[src/rtl/keyboard_key_tracker.sv]
// rtl/keyboard_key_tracker.sv - make/break key-state tracker with typematic filtering and break timeout
module keyboard_key_tracker #(
    parameter int                           NUM_KEYS       = 4,
    parameter int                           CODE_W         = 16,
    parameter logic [NUM_KEYS*CODE_W-1:0]   KEY_CODES      = {16'h3541, 16'h3239, 16'h3143, 16'h3233},
    parameter logic [CODE_W-1:0]            RELEASE_CODE   = 16'h4630,
    parameter int                           TIMEOUT_CYCLES = 2_000_000
) (
    input  logic                clk,
    input  logic                rst,
    input  logic [CODE_W-1:0]   code,
    input  logic                code_valid,
    input  logic                flush,
    output logic [NUM_KEYS-1:0] key_held,
    output logic [NUM_KEYS-1:0] key_pressed,
    output logic [NUM_KEYS-1:0] key_released,
    output logic                unknown_code,
    output logic                break_pending
);

    localparam int               CNT_W    = $clog2(TIMEOUT_CYCLES);
    localparam logic [CNT_W-1:0] CNT_LOAD = CNT_W'(TIMEOUT_CYCLES - 1);

    typedef enum logic {MAKE, BREAK} state_t;

    state_t              state_q, state_d;
    logic [CNT_W-1:0]    cnt_q, cnt_d;
    logic [NUM_KEYS-1:0] held_d, pressed_d, released_d;
    logic                unknown_d;
    logic [NUM_KEYS-1:0] match;
    logic                is_release;

    // Duplicate key codes simply light several match bits, so all copies move together.
    for (genvar i = 0; i < NUM_KEYS; i++) begin : g_match
        assign match[i] = (code == KEY_CODES[i*CODE_W +: CODE_W]);
    end

    assign is_release = (code == RELEASE_CODE);

    always_comb begin
        state_d    = state_q;
        cnt_d      = cnt_q;
        held_d     = key_held;
        pressed_d  = '0;
        released_d = '0;
        unknown_d  = 1'b0;
        if (flush) begin
            held_d  = '0;
            state_d = MAKE;
            cnt_d   = '0;
        end else begin
            case (state_q)
                MAKE: begin
                    if (code_valid) begin
                        if (is_release) begin
                            state_d = BREAK;
                            cnt_d   = CNT_LOAD;
                        end else if (|match) begin
                            pressed_d = match & ~key_held;
                            held_d    = key_held | match;
                        end else begin
                            unknown_d = 1'b1;
                        end
                    end
                end
                BREAK: begin
                    // A word arriving on the expiry cycle is still treated as part of the break.
                    if (code_valid) begin
                        if (is_release) begin
                            cnt_d = CNT_LOAD;
                        end else begin
                            state_d = MAKE;
                            cnt_d   = '0;
                            if (|match) begin
                                released_d = match & key_held;
                                held_d     = key_held & ~match;
                            end else begin
                                unknown_d = 1'b1;
                            end
                        end
                    end else if (cnt_q == '0) begin
                        state_d = MAKE;
                    end else begin
                        cnt_d = cnt_q - 1'b1;
                    end
                end
                default: begin
                    state_d = MAKE;
                    cnt_d   = '0;
                end
            endcase
        end
    end

    always_ff @(posedge clk) begin
        if (rst) begin
            state_q      <= MAKE;
            cnt_q        <= '0;
            key_held     <= '0;
            key_pressed  <= '0;
            key_released <= '0;
            unknown_code <= 1'b0;
        end else begin
            state_q      <= state_d;
            cnt_q        <= cnt_d;
            key_held     <= held_d;
            key_pressed  <= pressed_d;
            key_released <= released_d;
            unknown_code <= unknown_d;
        end
    end

    assign break_pending = (state_q == BREAK);

endmodule

[config.mk]
export PLATFORM = ihp-sg13g2
export DESIGN_NAME = keyboard_key_tracker
export DESIGN_NICKNAME = d
export VERILOG_FILES = /design/src/rtl/keyboard_key_tracker.sv
export SDC_FILE = /design/constraint.sdc
export NUM_CORES = 1
export LEC_CHECK = 0
export ABC_CLOCK_PERIOD_IN_PS = 1700
export BUFFER_PORTS_ARGS = -buffer_cell sg13g2_buf_4
export CORE_ASPECT_RATIO = 0.7
export CORE_MARGIN = 24
export CORE_UTILIZATION = 40
export CTS_BUF_LIST = sg13g2_buf_4
export DETAILED_ROUTE_END_ITERATION = 12
export SYNTH_ARGS = -nofsm -noshare
export SYNTH_HDL_FRONTEND = slang
export SYNTH_SLANG_ARGS = --single-unit
[constraint.sdc]
create_clock -name clk -period 1.7 [get_ports clk]
set_clock_uncertainty 0.2 [all_clocks]
set_input_delay 0 -clock clk [delete_from_list [all_inputs] [get_ports clk]]
set_output_delay 0 -clock clk [all_outputs]
set_load 0.02 [all_outputs]
Yosys cells after proc, flatten, opt, wreduce, memory -nomap -nowiden
Cells that the tools add are included.

Register bits: 35. Logic and storage cells: 56. Latch bits: 0. ROM bits: 0. Memories kept: 0. Input bits: 20. Memory bits (writable): 0.

Add/subtract/negate cells: 1. Multipliers: 0. Reduce and logical (&&, ||, !) cells: 8. Magnitude comparators: 0. Muxes and demuxes: 19. Divide/modulo/power cells: 0. Shift operators: 0. Equal/unequal tests: 13. Bitwise logic cells: 9.

Operators by type and width (number): $mux W21 (5); $eq A16 B14 Y1 const B (4); $pmux W21 S2 (1); $mux W4 (6); $logic_not A21 Y1 (1); $sub A21 B1 Y21 const B (1); $eq A16 B15 Y1 const B (1); $and A4 B4 Y4 (3); $ne A2 B2 Y1 const B (6); $reduce_or A6 Y1 (2); $not A4 Y4 (2); $pmux W4 S2 (1); $reduce_or A4 Y1 (2); $reduce_and A6 Y1 (1); $mux W1 (5); $or A4 B4 Y4 (1); $ne A3 B3 Y1 const B (1); $not A1 Y1 (3); $reduce_and A3 Y1 (1); $ne A2 B1 Y1 const B (1); $pmux W1 S2 (1); $reduce_or A2 Y1 (1).

Depth between registers and ports, before layout
Gate-level depths: netlist of run 1.

Word-level depth: 7. Depth in mapped cells: 7.

Least setup slack after synthesis of run 1
OpenSTA, ideal clock, no wires.

Kind: register to register. Start: register cnt_q[0]. End: register cnt_q[10]. Path buffers: 2. Clock period less this slack: 1.323 ns. Data arrival time: 0.986 ns. Library setup time: 0.137 ns. Stages on the path, launching flop included: 8. Slack: 0.377 ns. Cells stage by stage: dfrbpq_1 -> nor3_1 -> nand4_1 -> buf_1 -> or2_1 -> buf_1 -> nand2_1 -> a221oi_1.

Cells in the longest elaborated chain, start to end: 4.

Ends and longest elaborated chain: from (decl) (RTL line 27) `logic [CNT_W-1:0] cnt_q, cnt_d;`; from (signal assigned) (RTL line 105) `cnt_q <= cnt_d;`; $sub A21 B1 Y21 (RTL line 84) `cnt_d = cnt_q - 1'b1;`; $mux W21 (RTL line 81) `end else if (cnt_q == '0) begin`; $mux W21 (RTL line 68) `if (code_valid) begin`; $pmux W21 S2 (RTL line 52) `case (state_q)`.

Parallel ways exist; a longest one is shown, timed or not. The select of a mux whose other input is x is not followed. A chain may end at the register's enable or synchronous reset.

Worst setup path in the final report of run 1
Start: input port code[1]. End: register key_held[1].

Cells in the longest elaborated chain, start to end: 7.

Ends and longest elaborated chain: from (decl) (RTL line 11) `input logic [CODE_W-1:0] code,`; $eq A16 B14 Y1 (RTL line 35) `assign match[i] = (code == KEY_CODES[i*CODE_W +: CODE_W]);`; $not A4 Y4 (RTL line 76) `held_d = key_held & ~match;`; $and A4 B4 Y4 (RTL line 76); $mux W4 (RTL line 74) `if (|match) begin`; $mux W4 (RTL line 69) `if (is_release) begin`; $mux W4 (RTL line 68); $pmux W4 S2 (RTL line 52); to (signal assigned) (RTL line 106) `key_held <= held_d;`; to (decl) (RTL line 14) `output logic [NUM_KEYS-1:0] key_held,`.

Parallel ways exist; a longest one is shown, timed or not. The select of a mux whose other input is x is not followed.

==> results.py, run 1 <==
metrics = {
    "logic_synthesis": {
        "ys_seq_area_share_pct": 43.21,
        "ys_ff_latch": 35,
        "synth.area.mux_share_pct": 1.829,
        "yosys.area_share.simple_pct": 29.45,
        "netlist_area_mm2": 0.003968,
        "synth_comb_area_leader": "simple AND/OR/NAND/NOR gates",
        "synth_compound_area_share_pct": 19.30,
        "syn_avg_cell_area_um2": 14.75,
        "synth_xor_area_share_pct": 0,
        "synth_warnings": 1,
        "yosys.cell_types.count": 30,
        "synthCells": 269,
    },
    "floorplanning": {
        "initial_core_util_pct": 41.99,
        "io_pins": 34,
        "num_rows": 21,
        "core_mm2": 0.009449,
        "die_area_mm2": 0.02194,
        "die_height_um": 131.3,
        "die_w_um": 167.0,
        "taps": 0,
    },
    "critical_path": {
        "cp-end-kind": "flop",
        "cp.arrival_ns": 1.50,
        "critPathMaxStageDelay_ns": 0.38,
        "slowest_stage": "dlygate4sd3_1",
        "crit_top_cell": "dlygate4sd3_1",
        "crit_family": "buffers and inverters",
        "path_class": "in2reg",
        "crit_required_ns": 1.60,
        "critical_path.max_fanout": 5,
        "cp_num_buf_inv": 3,
        "crit_chain": "dlygate4sd3_1 -> buf_4 -> nand2_1 -> dlygate4sd3_1 -> nor2_1 -> nand4_1 -> nand3b_1 -> a21oi_1",
        "startpoint_type": "input pin",
    },
    "cts": {
        "cts_sinks": 35,
        "cts_root_buffer": "buf_4",
        "numCtsBuffers": 9,
        "clkTransAtPathRegs_ns": 0.05,
        "insertion_delay_ns": 0.23,
        "cts_tree": "done",
        "htreeDepth": 3,
        "clk_path_buf_depth": 2,
    },
    "drt": {
        "postRouteAntennaNets": 0,
        "vias": 2273,
        "drc": 0,
        "drt_first_pass_iters": 4,
        "routedWlPerCell_um": 23.33,
        "viasPerCell": 5.904,
        "wirelength_um": 8983,
        "drt_iter0_markers": 73,
    },
    "final_layout": {
        "final_common_cell": "buf_4",
        "utilization_pct": 56.24,
        "nNetsFinal": 402,
        "fin_cells": 385,
        "num_antenna_cells": 0,
        "layout_common_cells": "buf_4, dfrbpq_1, tiehi",
        "finalInstanceArea_mm2": 0.005314,
        "layout-drive-gt1-share_pct": 13.25,
        "syn2layout_area_growth_pct": 33.93,
        "fill_cells": 517,
    },
    "global_routing": {
        "antenna_found_initial": 0,
        "grt_pass1_wl_um": 14490,
        "grt_max_degree": 9,
        "grt_usage_pct": 5.715,
        "grt_pass1_vias": 2387,
        "grt_overflow": 0,
    },
    "placement": {
        "place_hpwl_um": 6741,
        "routabilityCongestion": 0.5310,
        "dp_cells": 344,
        "place_ws_ns": 0.2021,
        "dpl_cell_area_mm2": 0.004736,
        "port_buffers": 33,
    },
    "power": {
        "p_per_area_mw_per_mm2": 310.4,
        "max-vdd-ir-drop_v": 0.006249,
        "p_leak_nw": 292.3,
    },
    "timing": {
        "fin_crit_ns": 1.604,
        "fmax_mhz": 623.6,
        "post-route-period-util_pct": 94.33,
        "hold_violations": 0,
        "setup_viol": 0,
        "postLayoutSetupSlackWorst_ns": 0.09646,
        "relSlewSlack_pct": 87.67,
        "rsz0062_at_grt": "no",
        "fanout_violations": 0,
        "drv_slew": 0,
        "finalSetupTns_ns": 0,
        "worst_slew_pin_slew_ns": 0.3092,
    },
    "outcome": {
        "status": "complete, no violations",
    },
    "job": {
        "cap_viol_max_count": 0,
    },
    "hold_path": {
        "min_path_type": "reg2reg",
    },
}
[what timing repair did]
item | in CTS | in global routing
hold buffers | 23 | 0
hold endpoints to repair | 24 | 0
endpoints found under the setup margin | 0 | 18
gates resized for setup | 0 | 1
setup buffers | 0 | 4
[Yosys cell counts]
master | n | area (um^2)
dfrbpq_1 | 35 | 1715
a21oi_1 | 29 | 263.1
o21ai_1 | 24 | 217.7
nor2_1 | 23 | 166.9
inv_1 | 22 | 119.8
nand2_1 | 18 | 130.6
nor4_1 | 14 | 152.4
buf_1 | 12 | 87.09
a221oi_1 | 11 | 159.7
nand3_1 | 10 | 90.72
a21o_1 | 9 | 114.3
and4_1 | 9 | 130.6
nor3_1 | 8 | 72.58
or2_1 | 8 | 72.58
nand4_1 | 5 | 54.43
and2_1 | 4 | 36.29
mux2_1 | 4 | 72.58
nand2b_1 | 4 | 36.29
nand3b_1 | 4 | 50.80
or3_1 | 3 | 38.10
nor2b_2 | 2 | 25.40
nor4_2 | 2 | 43.55
or4_1 | 2 | 29.03
a22oi_1 | 1 | 10.85
and3_1 | 1 | 12.70
buf_2 | 1 | 9.072
buf_8 | 1 | 23.59
nor2b_1 | 1 | 9.072
nor3_2 | 1 | 16.33
tiehi | 1 | 7.258
[cell type report]
class	instances	area (um^2)	area share [%]
Clock buffer	9	130.6	2.458
Clock inverter	5	27.22	0.5121
Inverter	22	119.8	2.253
Multi-Input combinational cell	197	2014	37.90
Sequential cell	35	1715	32.26
Tie cell	35	254.0	4.780
Timing Repair Buffer	82	1054	19.84
[final timing paths]
kind / startpoint / to / cells past startpoint / slack, ns
min: key_held[2] / key_released[2] / 1 / 0.1
min reg2reg: key_held[2] / key_released[2] / 1 / 0.1
max: code[1] / key_held[1] / 8 / 0.1
max reg2reg: cnt_q[0] / cnt_q[16] / 5 / 0.18
[metal layers]
metal / up-vias / wire, um / global-route usage [%] / part of all wire (%)
Metal4: 0 / 187 / 0 / 2.1
Metal5: - / 0 / 0 / 0
Metal3: 42 / 4507 / 10.55 / 50
Metal2: 1034 / 4288 / 12.47 / 48
Metal1: 1197 / - / - / -
[sequential cells by signal, indices dropped and copies added, names as in the netlist]
name and cells:
key_released 4, key_held 4, unknown_code 1, key_pressed 4, break_pending 1, cnt_q 21
[power by group]
part / switching [mW] / internal [mW]
clock network: 0.207 / 0.203
logic: 0.0605 / 0.0666
registers: 0.000150 / 1.11
total: 0.268 / 1.38
[cells by family (layout without fill, tap and decap cells)]
group	Yosys count	after routing
simple gates	119	119
compound gates	74	74
buf+inv	36	118
flops	35	35
mux	4	4
other cells	1	35
[per-stage QoR]
step	power, mW	hold WS, ns
floorplan	1.174	-0.03945
global placement	1.216	0.03382
detailed placement	1.217	0.03552
CTS	1.660	0.1043
global route	1.710	0.1186
finish	1.650	0.09924
Note: power is estimated with default switching activity, not from simulation.
==> inputs of run 2 (changes only) <==
--- a/config.mk
+++ b/config.mk
@@ -7,7 +7,7 @@
 export LEC_CHECK = 0
 export ABC_CLOCK_PERIOD_IN_PS = 1700
 export BUFFER_PORTS_ARGS = -buffer_cell sg13g2_buf_4
-export CORE_ASPECT_RATIO = 0.7
+export CORE_ASPECT_RATIO = 1.1
 export CORE_MARGIN = 24
 export CORE_UTILIZATION = 40
 export CTS_BUF_LIST = sg13g2_buf_4
==> run 2 against run 1 <==
Against the previous run:
- count of clock-buffer cells in the layout stayed put
- combinational power is 6% lower
- flip-flop and latch count stayed put
- global-route usage hardly changed
- clock power is 2% higher
- total power hardly changed
- sequential share of layout area is 0.59 points higher
- die area is 0.65% lower
- cell count is 2.9% lower
- worst hold slack worse by 0.078 ns
- non-clock buffer count is 11 lower
- wire length is 2.2% lower
- critical endpoint unchanged
- largest power group unchanged
- highest routed layer unchanged
==> results.py, run 2 (synthesized netlist as in run 1, its figures left out) <==
metrics = {
    "outcome": {
        "status": "complete, no violations",
    },
    "global_routing": {
        "grt_overflow": 0,
        "grt_pass1_vias": 2222,
        "antenna_found_initial": 0,
        "grt_max_degree": 9,
        "grt_pass1_wl_um": 14030,
        "grt_usage_pct": 5.763,
    },
    "critical_path": {
        "startpoint_type": "input pin",
        "crit_top_cell": "dlygate4sd3_1",
        "cp.arrival_ns": 1.56,
        "cp-end-kind": "flop",
        "critPathLaunch": "code[2]",
        "r2r_cells": 6,
        "r2r_end": "cnt_q[15]",
        "r2r_slack_ns": 0.17,
        "slowest_stage": "dlygate4sd3_1",
        "worstReg2RegStart": "cnt_q[3]",
        "path_class": "in2reg",
        "critPathMaxStageDelay_ns": 0.39,
        "critical_path.max_fanout": 5,
        "crit_chain": "dlygate4sd3_1 -> buf_4 -> or2_1 -> nor2_1 -> dlygate4sd3_1 -> nand4_1 -> nand3b_1 -> a21oi_1",
        "crit_required_ns": 1.60,
    },
    "timing": {
        "worst_slew_pin_slew_ns": 0.4116,
        "post-route-period-util_pct": 97.56,
        "fmax_mhz": 602.9,
        "rsz0062_at_grt": "no",
        "finalSetupTns_ns": 0,
        "fanout_violations": 0,
        "relSlewSlack_pct": 83.59,
        "hold_violations": 0,
        "drv_slew": 0,
        "setup_viol": 0,
        "fin_crit_ns": 1.659,
    },
    "drt": {
        "viasPerCell": 5.968,
        "drc": 0,
        "routedWlPerCell_um": 23.48,
        "postRouteAntennaNets": 0,
        "drt_first_pass_iters": 4,
        "drt_iter0_markers": 138,
        "wirelength_um": 8783,
        "vias": 2232,
    },
    "final_layout": {
        "fin_cells": 374,
        "fill_cells": 526,
        "layout-drive-gt1-share_pct": 13.64,
        "utilization_pct": 56.15,
        "syn2layout_area_growth_pct": 31.50,
        "final_common_cell": "buf_4",
        "seq_area_mm2": 0.001715,
        "num_antenna_cells": 0,
        "nNetsFinal": 391,
        "layout_common_cells": "buf_4, dfrbpq_1, tiehi",
        "largest_register_ffs": 21,
        "multi_input_area_mm2": 0.002029,
        "finalInstanceArea_mm2": 0.005218,
        "largest_register": "cnt_q",
    },
    "hold_path": {
        "holdCritStartpoint": "code[5]",
        "min_to": "key_released[0]",
        "min_path_type": "in2reg",
        "whs_path_depth": 5,
    },
    "placement": {
        "dpl_cell_area_mm2": 0.004697,
        "port_buffers": 33,
        "place_hpwl_um": 6462,
        "routabilityCongestion": 0.5299,
        "dp_cells": 339,
    },
    "power": {
        "max-vdd-ir-drop_v": 0.002621,
        "p_leak_nw": 282.8,
        "p_sw_share_pct": 16.53,
        "p_int_mw": 1.375,
        "power_frac_comb_pct": 7.2,
        "p_per_area_mw_per_mm2": 315.9,
        "finalPower_mw": 1.648,
        "p_switching_uw": 272.5,
        "clockPowerShare_pct": 25.3,
        "power_frac_seq_pct": 67.5,
    },
    "floorplanning": {
        "io_pins": 34,
        "core_mm2": 0.009293,
        "taps": 0,
        "die_w_um": 143.0,
        "die_area_mm2": 0.02180,
        "num_rows": 26,
        "initial_core_util_pct": 42.70,
        "die_height_um": 152.5,
    },
    "job": {
        "cap_viol_max_count": 0,
    },
    "cts": {
        "numCtsBuffers": 9,
        "cts_root_buffer": "buf_4",
        "insertion_delay_ns": 0.23,
        "clkTransAtPathRegs_ns": 0.04,
        "cts_tree": "done",
        "htreeDepth": 3,
        "clk_path_buf_depth": 2,
        "cts_sinks": 35,
    },
}
[run 2: cell count changes in the layout (fill, tap and decap cells not counted)]
cell,change
dlygate4sd3_1,-3
buf_2,-2
nand2_1,-1
nor4_2,+1
buf_1,-6
nand2_2,+1
nor4_1,-1
[run 2: worst max-delay path by stage]
stage	to	slack, ns
6_report	key_held[1]	0.04
5_1_grt	key_held[1]	0.0003
4_1_cts	key_held[1]	0.08
3_5_place_dp	cnt_q[15]	0.14
3_3_place_gp	cnt_q[15]	0.15
2_1_floorplan	cnt_q[10]	0.38
[run 2: final cells by class]
| class | count | share of cell area (%) |
|---|---|---|
| Clock buffer | 9 | 2.503 |
| Multi-Input combinational cell | 197 | 38.87 |
| Tie cell | 35 | 4.868 |
| Timing Repair Buffer | 71 | 18.08 |
| Clock inverter | 5 | 0.5216 |
| Sequential cell | 35 | 32.86 |
| Inverter | 22 | 2.295 |
[run 2: timing repair]
item	4_1_cts	5_1_grt
hold buffers	20	0
setup endpoints to repair	0	5
setup buffers	0	1
gates resized for setup	0	3
endpoints found under the hold margin	23	0
[run 2: per-stage QoR]
step	hold WS, ns	setup WS (ns)
2_1_floorplan	-0.03945	0.3768
3_3_place_gp	0.03401	0.1499
3_5_place_dp	0.03348	0.1423
4_1_cts	0.008092	0.08497
5_1_grt	0.02064	0.0002939
6_report	0.02168	0.04148
[run 2: power groups by stage]
| stage | Combinational (mW) | Clock [mW] | Sequential (mW) |
|---|---|---|---|
| 2_1_floorplan | 0.0473 | 0 | 1.13 |
| 3_3_place_gp | 0.0883 | 0 | 1.13 |
| 3_5_place_dp | 0.0893 | 0 | 1.13 |
| 4_1_cts | 0.115 | 0.432 | 1.11 |
| 5_1_grt | 0.131 | 0.472 | 1.11 |
| 6_report | 0.119 | 0.418 | 1.11 |
[run 2: per-layer routing]
| metal | wire [um] | global-route usage (%) | up-vias |
|---|---|---|---|
| Metal1 | - | - | 1177 |
| Metal2 | 4808 | 14.77 | 1004 |
| Metal3 | 3747 | 8.785 | 51 |
| Metal4 | 228 | 0.08249 | 0 |
| Metal5 | 0 | 0 | - |
[run 2: worst max-delay path: cells and delay by family]
| kind | cells | cell delay, ns |
|---|---|---|
| buffers and inverters | 3 | 0.83 |
| AOI/OAI and AO/OA | 1 | 0.07 |
| and+or+nand+nor | 4 | 0.65 |
==> inputs of run 3 (changes only) <==
--- a/config.mk
+++ b/config.mk
@@ -5,13 +5,13 @@
 export SDC_FILE = /design/constraint.sdc
 export NUM_CORES = 1
 export LEC_CHECK = 0
-export ABC_CLOCK_PERIOD_IN_PS = 1700
-export BUFFER_PORTS_ARGS = -buffer_cell sg13g2_buf_4
+export ABC_CLOCK_PERIOD_IN_PS = 1300
 export CORE_ASPECT_RATIO = 1.1
 export CORE_MARGIN = 24
 export CORE_UTILIZATION = 40
 export CTS_BUF_LIST = sg13g2_buf_4
 export DETAILED_ROUTE_END_ITERATION = 12
+export DONT_BUFFER_PORTS = 1
 export SYNTH_ARGS = -nofsm -noshare
 export SYNTH_HDL_FRONTEND = slang
 export SYNTH_SLANG_ARGS = --single-unit
==> constraint.sdc (replaced) <==
create_clock -name clk -period 1.3 [get_ports clk]
set_clock_uncertainty 0.2 [all_clocks]
set_input_delay 0 -clock clk [delete_from_list [all_inputs] [get_ports clk]]
set_output_delay 0 -clock clk [all_outputs]
set_load 0.02 [all_outputs]
==> run 3 against run 2 <==
Against the previous run:
- the flow now finishes with violations (negative hold slack, max-fanout violations, negative setup slack)
- worst setup slack worse by 0.12 ns
- wire length up 3.4%
- register-to-register slack worse by 0.25 ns
- total power up 28%
- non-clock buffer count up 22
- flip-flop and latch count unchanged
- via count up 6.1%
- cell area up 3.0%
- first-iteration DRC count up 31%
==> results.py, run 3 (synthesized netlist as in run 1, its figures left out) <==
metrics = {
    "timing": {
        "post-route-period-util_pct": 106.3,
        "fmax_mhz": 723.5,
        "fin_crit_ns": 1.382,
        "worst_slew_pin_slew_ns": 0.3050,
        "setup_viol": 16,
        "fanout_violations": 1,
        "finalSetupTns_ns": -0.6772,
        "drv_slew": 0,
        "rsz0062_at_grt": "yes",
        "hold_violations": 4,
        "holdWs_ns": -0.01640,
        "relSlewSlack_pct": 87.84,
        "postLayoutSetupSlackWorst_ns": -0.08224,
    },
    "final_layout": {
        "largest_register": "cnt_q",
        "largest_register_ffs": 21,
        "layout_common_cells": "buf_1, tiehi, dfrbpq_1",
        "syn2layout_area_growth_pct": 35.48,
        "nNetsFinal": 413,
        "seq_area_mm2": 0.001727,
        "finalInstanceArea_mm2": 0.005376,
        "layout-drive-gt1-share_pct": 15.15,
        "multi_input_area_mm2": 0.002136,
        "final_common_cell": "buf_1",
        "num_antenna_cells": 0,
        "fill_cells": 509,
    },
    "placement": {
        "routabilityCongestion": 0.5653,
        "port_buffers": 0,
        "place_hpwl_um": 6702,
        "place_ws_ns": -0.1283,
        "dpl_cell_area_mm2": 0.004594,
    },
    "critical_path": {
        "crit_required_ns": 1.20,
        "critPathMaxStageDelay_ns": 0.26,
        "path_class": "reg2reg",
        "startpoint_type": "flop",
        "cp.arrival_ns": 1.29,
        "slowest_stage": "or4_1",
        "crit_chain": "buf_2 -> or4_1 -> buf_1 -> nor4_2 -> o21ai_1 -> a21oi_1 -> mux2_1",
        "critical_path.max_fanout": 4,
        "cp-end-kind": "flop",
    },
    "cts": {
        "clk_path_buf_depth": 2,
        "cts_tree": "done",
        "insertion_delay_ns": 0.22,
        "htreeDepth": 3,
        "cts_root_buffer": "buf_4",
        "numCtsBuffers": 9,
        "cts_sinks": 35,
        "clkTransAtPathRegs_ns": 0.04,
    },
    "outcome": {
        "failed_checks": "negative hold slack, max-fanout violations, negative setup slack",
        "status": "complete, but fails checks",
    },
    "global_routing": {
        "grt_usage_pct": 5.671,
        "grt_overflow": 0,
        "grt_pass1_vias": 2259,
        "grt_max_degree": 17,
        "grt_pass1_wl_um": 13870,
        "antenna_found_initial": 0,
    },
    "floorplanning": {
        "taps": 0,
        "num_rows": 26,
        "die_area_mm2": 0.02180,
        "io_pins": 34,
        "die_height_um": 152.5,
        "core_mm2": 0.009293,
        "die_w_um": 143.0,
        "initial_core_util_pct": 42.70,
    },
    "job": {
        "cap_viol_max_count": 0,
    },
    "drt": {
        "routedWlPerCell_um": 22.94,
        "drt_first_pass_iters": 4,
        "drt_iter0_markers": 181,
        "viasPerCell": 5.982,
        "dr_wl_metal3_um": 3753,
        "postRouteAntennaNets": 0,
        "wirelength_um": 9086,
        "drc": 0,
        "vias": 2369,
        "wl_metal2_um": 4809,
        "metal4_length_um": 502,
    },
    "power": {
        "p_per_area_mw_per_mm2": 391.5,
        "p_leak_nw": 275.1,
        "max-vdd-ir-drop_v": 0.003296,
    },
    "hold_path": {
        "min_path_type": "in2reg",
    },
}
==> run 3: changes by cell type in the layout (fill, tap and decap cells not counted), sizes merged <==
cell,previous run,this run
buf,60,82
==> run 3: power by group <==
part	internal [mW]	total [mW]	switching, mW
sequential	1.46	1.46	0.00126
clock	0.265	0.518	0.253
combinational	0.0623	0.130	0.0680
==> run 3: final timing paths <==
kind	cells after the start	to	slack (ns)	startpoint
hold reg to reg	1	key_released[0]	0.16	key_held[0]
hold / removal	6	cnt_q[0]	-0.02	code_valid
setup reg to reg	7	cnt_q[11]	-0.08	cnt_q[6]
setup / recovery	7	cnt_q[11]	-0.08	cnt_q[6]
==> run 3: critical path: cells and delay by family (launching register included) <==
family                 cells  cell delay (ns)
buffers and inverters      2             0.20
multiplexers               1             0.18
flip-flops                 1             0.19
AND/OR/NAND/NOR            2             0.35
AO/OA/AOI/OAI              2             0.16
==> run 3: area by class of cell <==
type | count | area share (%)
multi-input combinational | 197 | 39.72
sequential | 35 | 32.13
timing repair buffer | 93 | 18.26
tie | 35 | 4.725
clock buffer | 9 | 2.430
inverter | 22 | 2.227
clock inverter | 5 | 0.5062
==> run 3: routing by layer <==
| metal | global-route usage [%] | part of all wire, % | up-vias |
|---|---|---|---|
| Metal2 | 14.79 | 53 | 1055 |
| Metal5 | 0 | 0.22 | - |
| Metal4 | 0 | 5.5 | 2 |
| Metal3 | 8.504 | 41 | 90 |
| Metal1 | - | - | 1222 |
==> run 3: timing repair <==
item	4_1_cts	5_1_grt
endpoints found under the setup margin	21	26
hold endpoints to repair	35	26
pin swaps	14	13
setup buffers	3	11
hold buffers	10	10
gates resized for setup	18	21
==> run 3: stage by stage <==
stage / util, % / std cells / total power [mW]
after floorplan: - / 303 / 1.535
after global placement: 49.43 / 348 / 1.558
after detailed placement: 49.43 / 348 / 1.559
after CTS: 54.14 / 375 / 2.093
after global routing: 57.85 / 396 / 2.185
final: 57.85 / 396 / 2.105
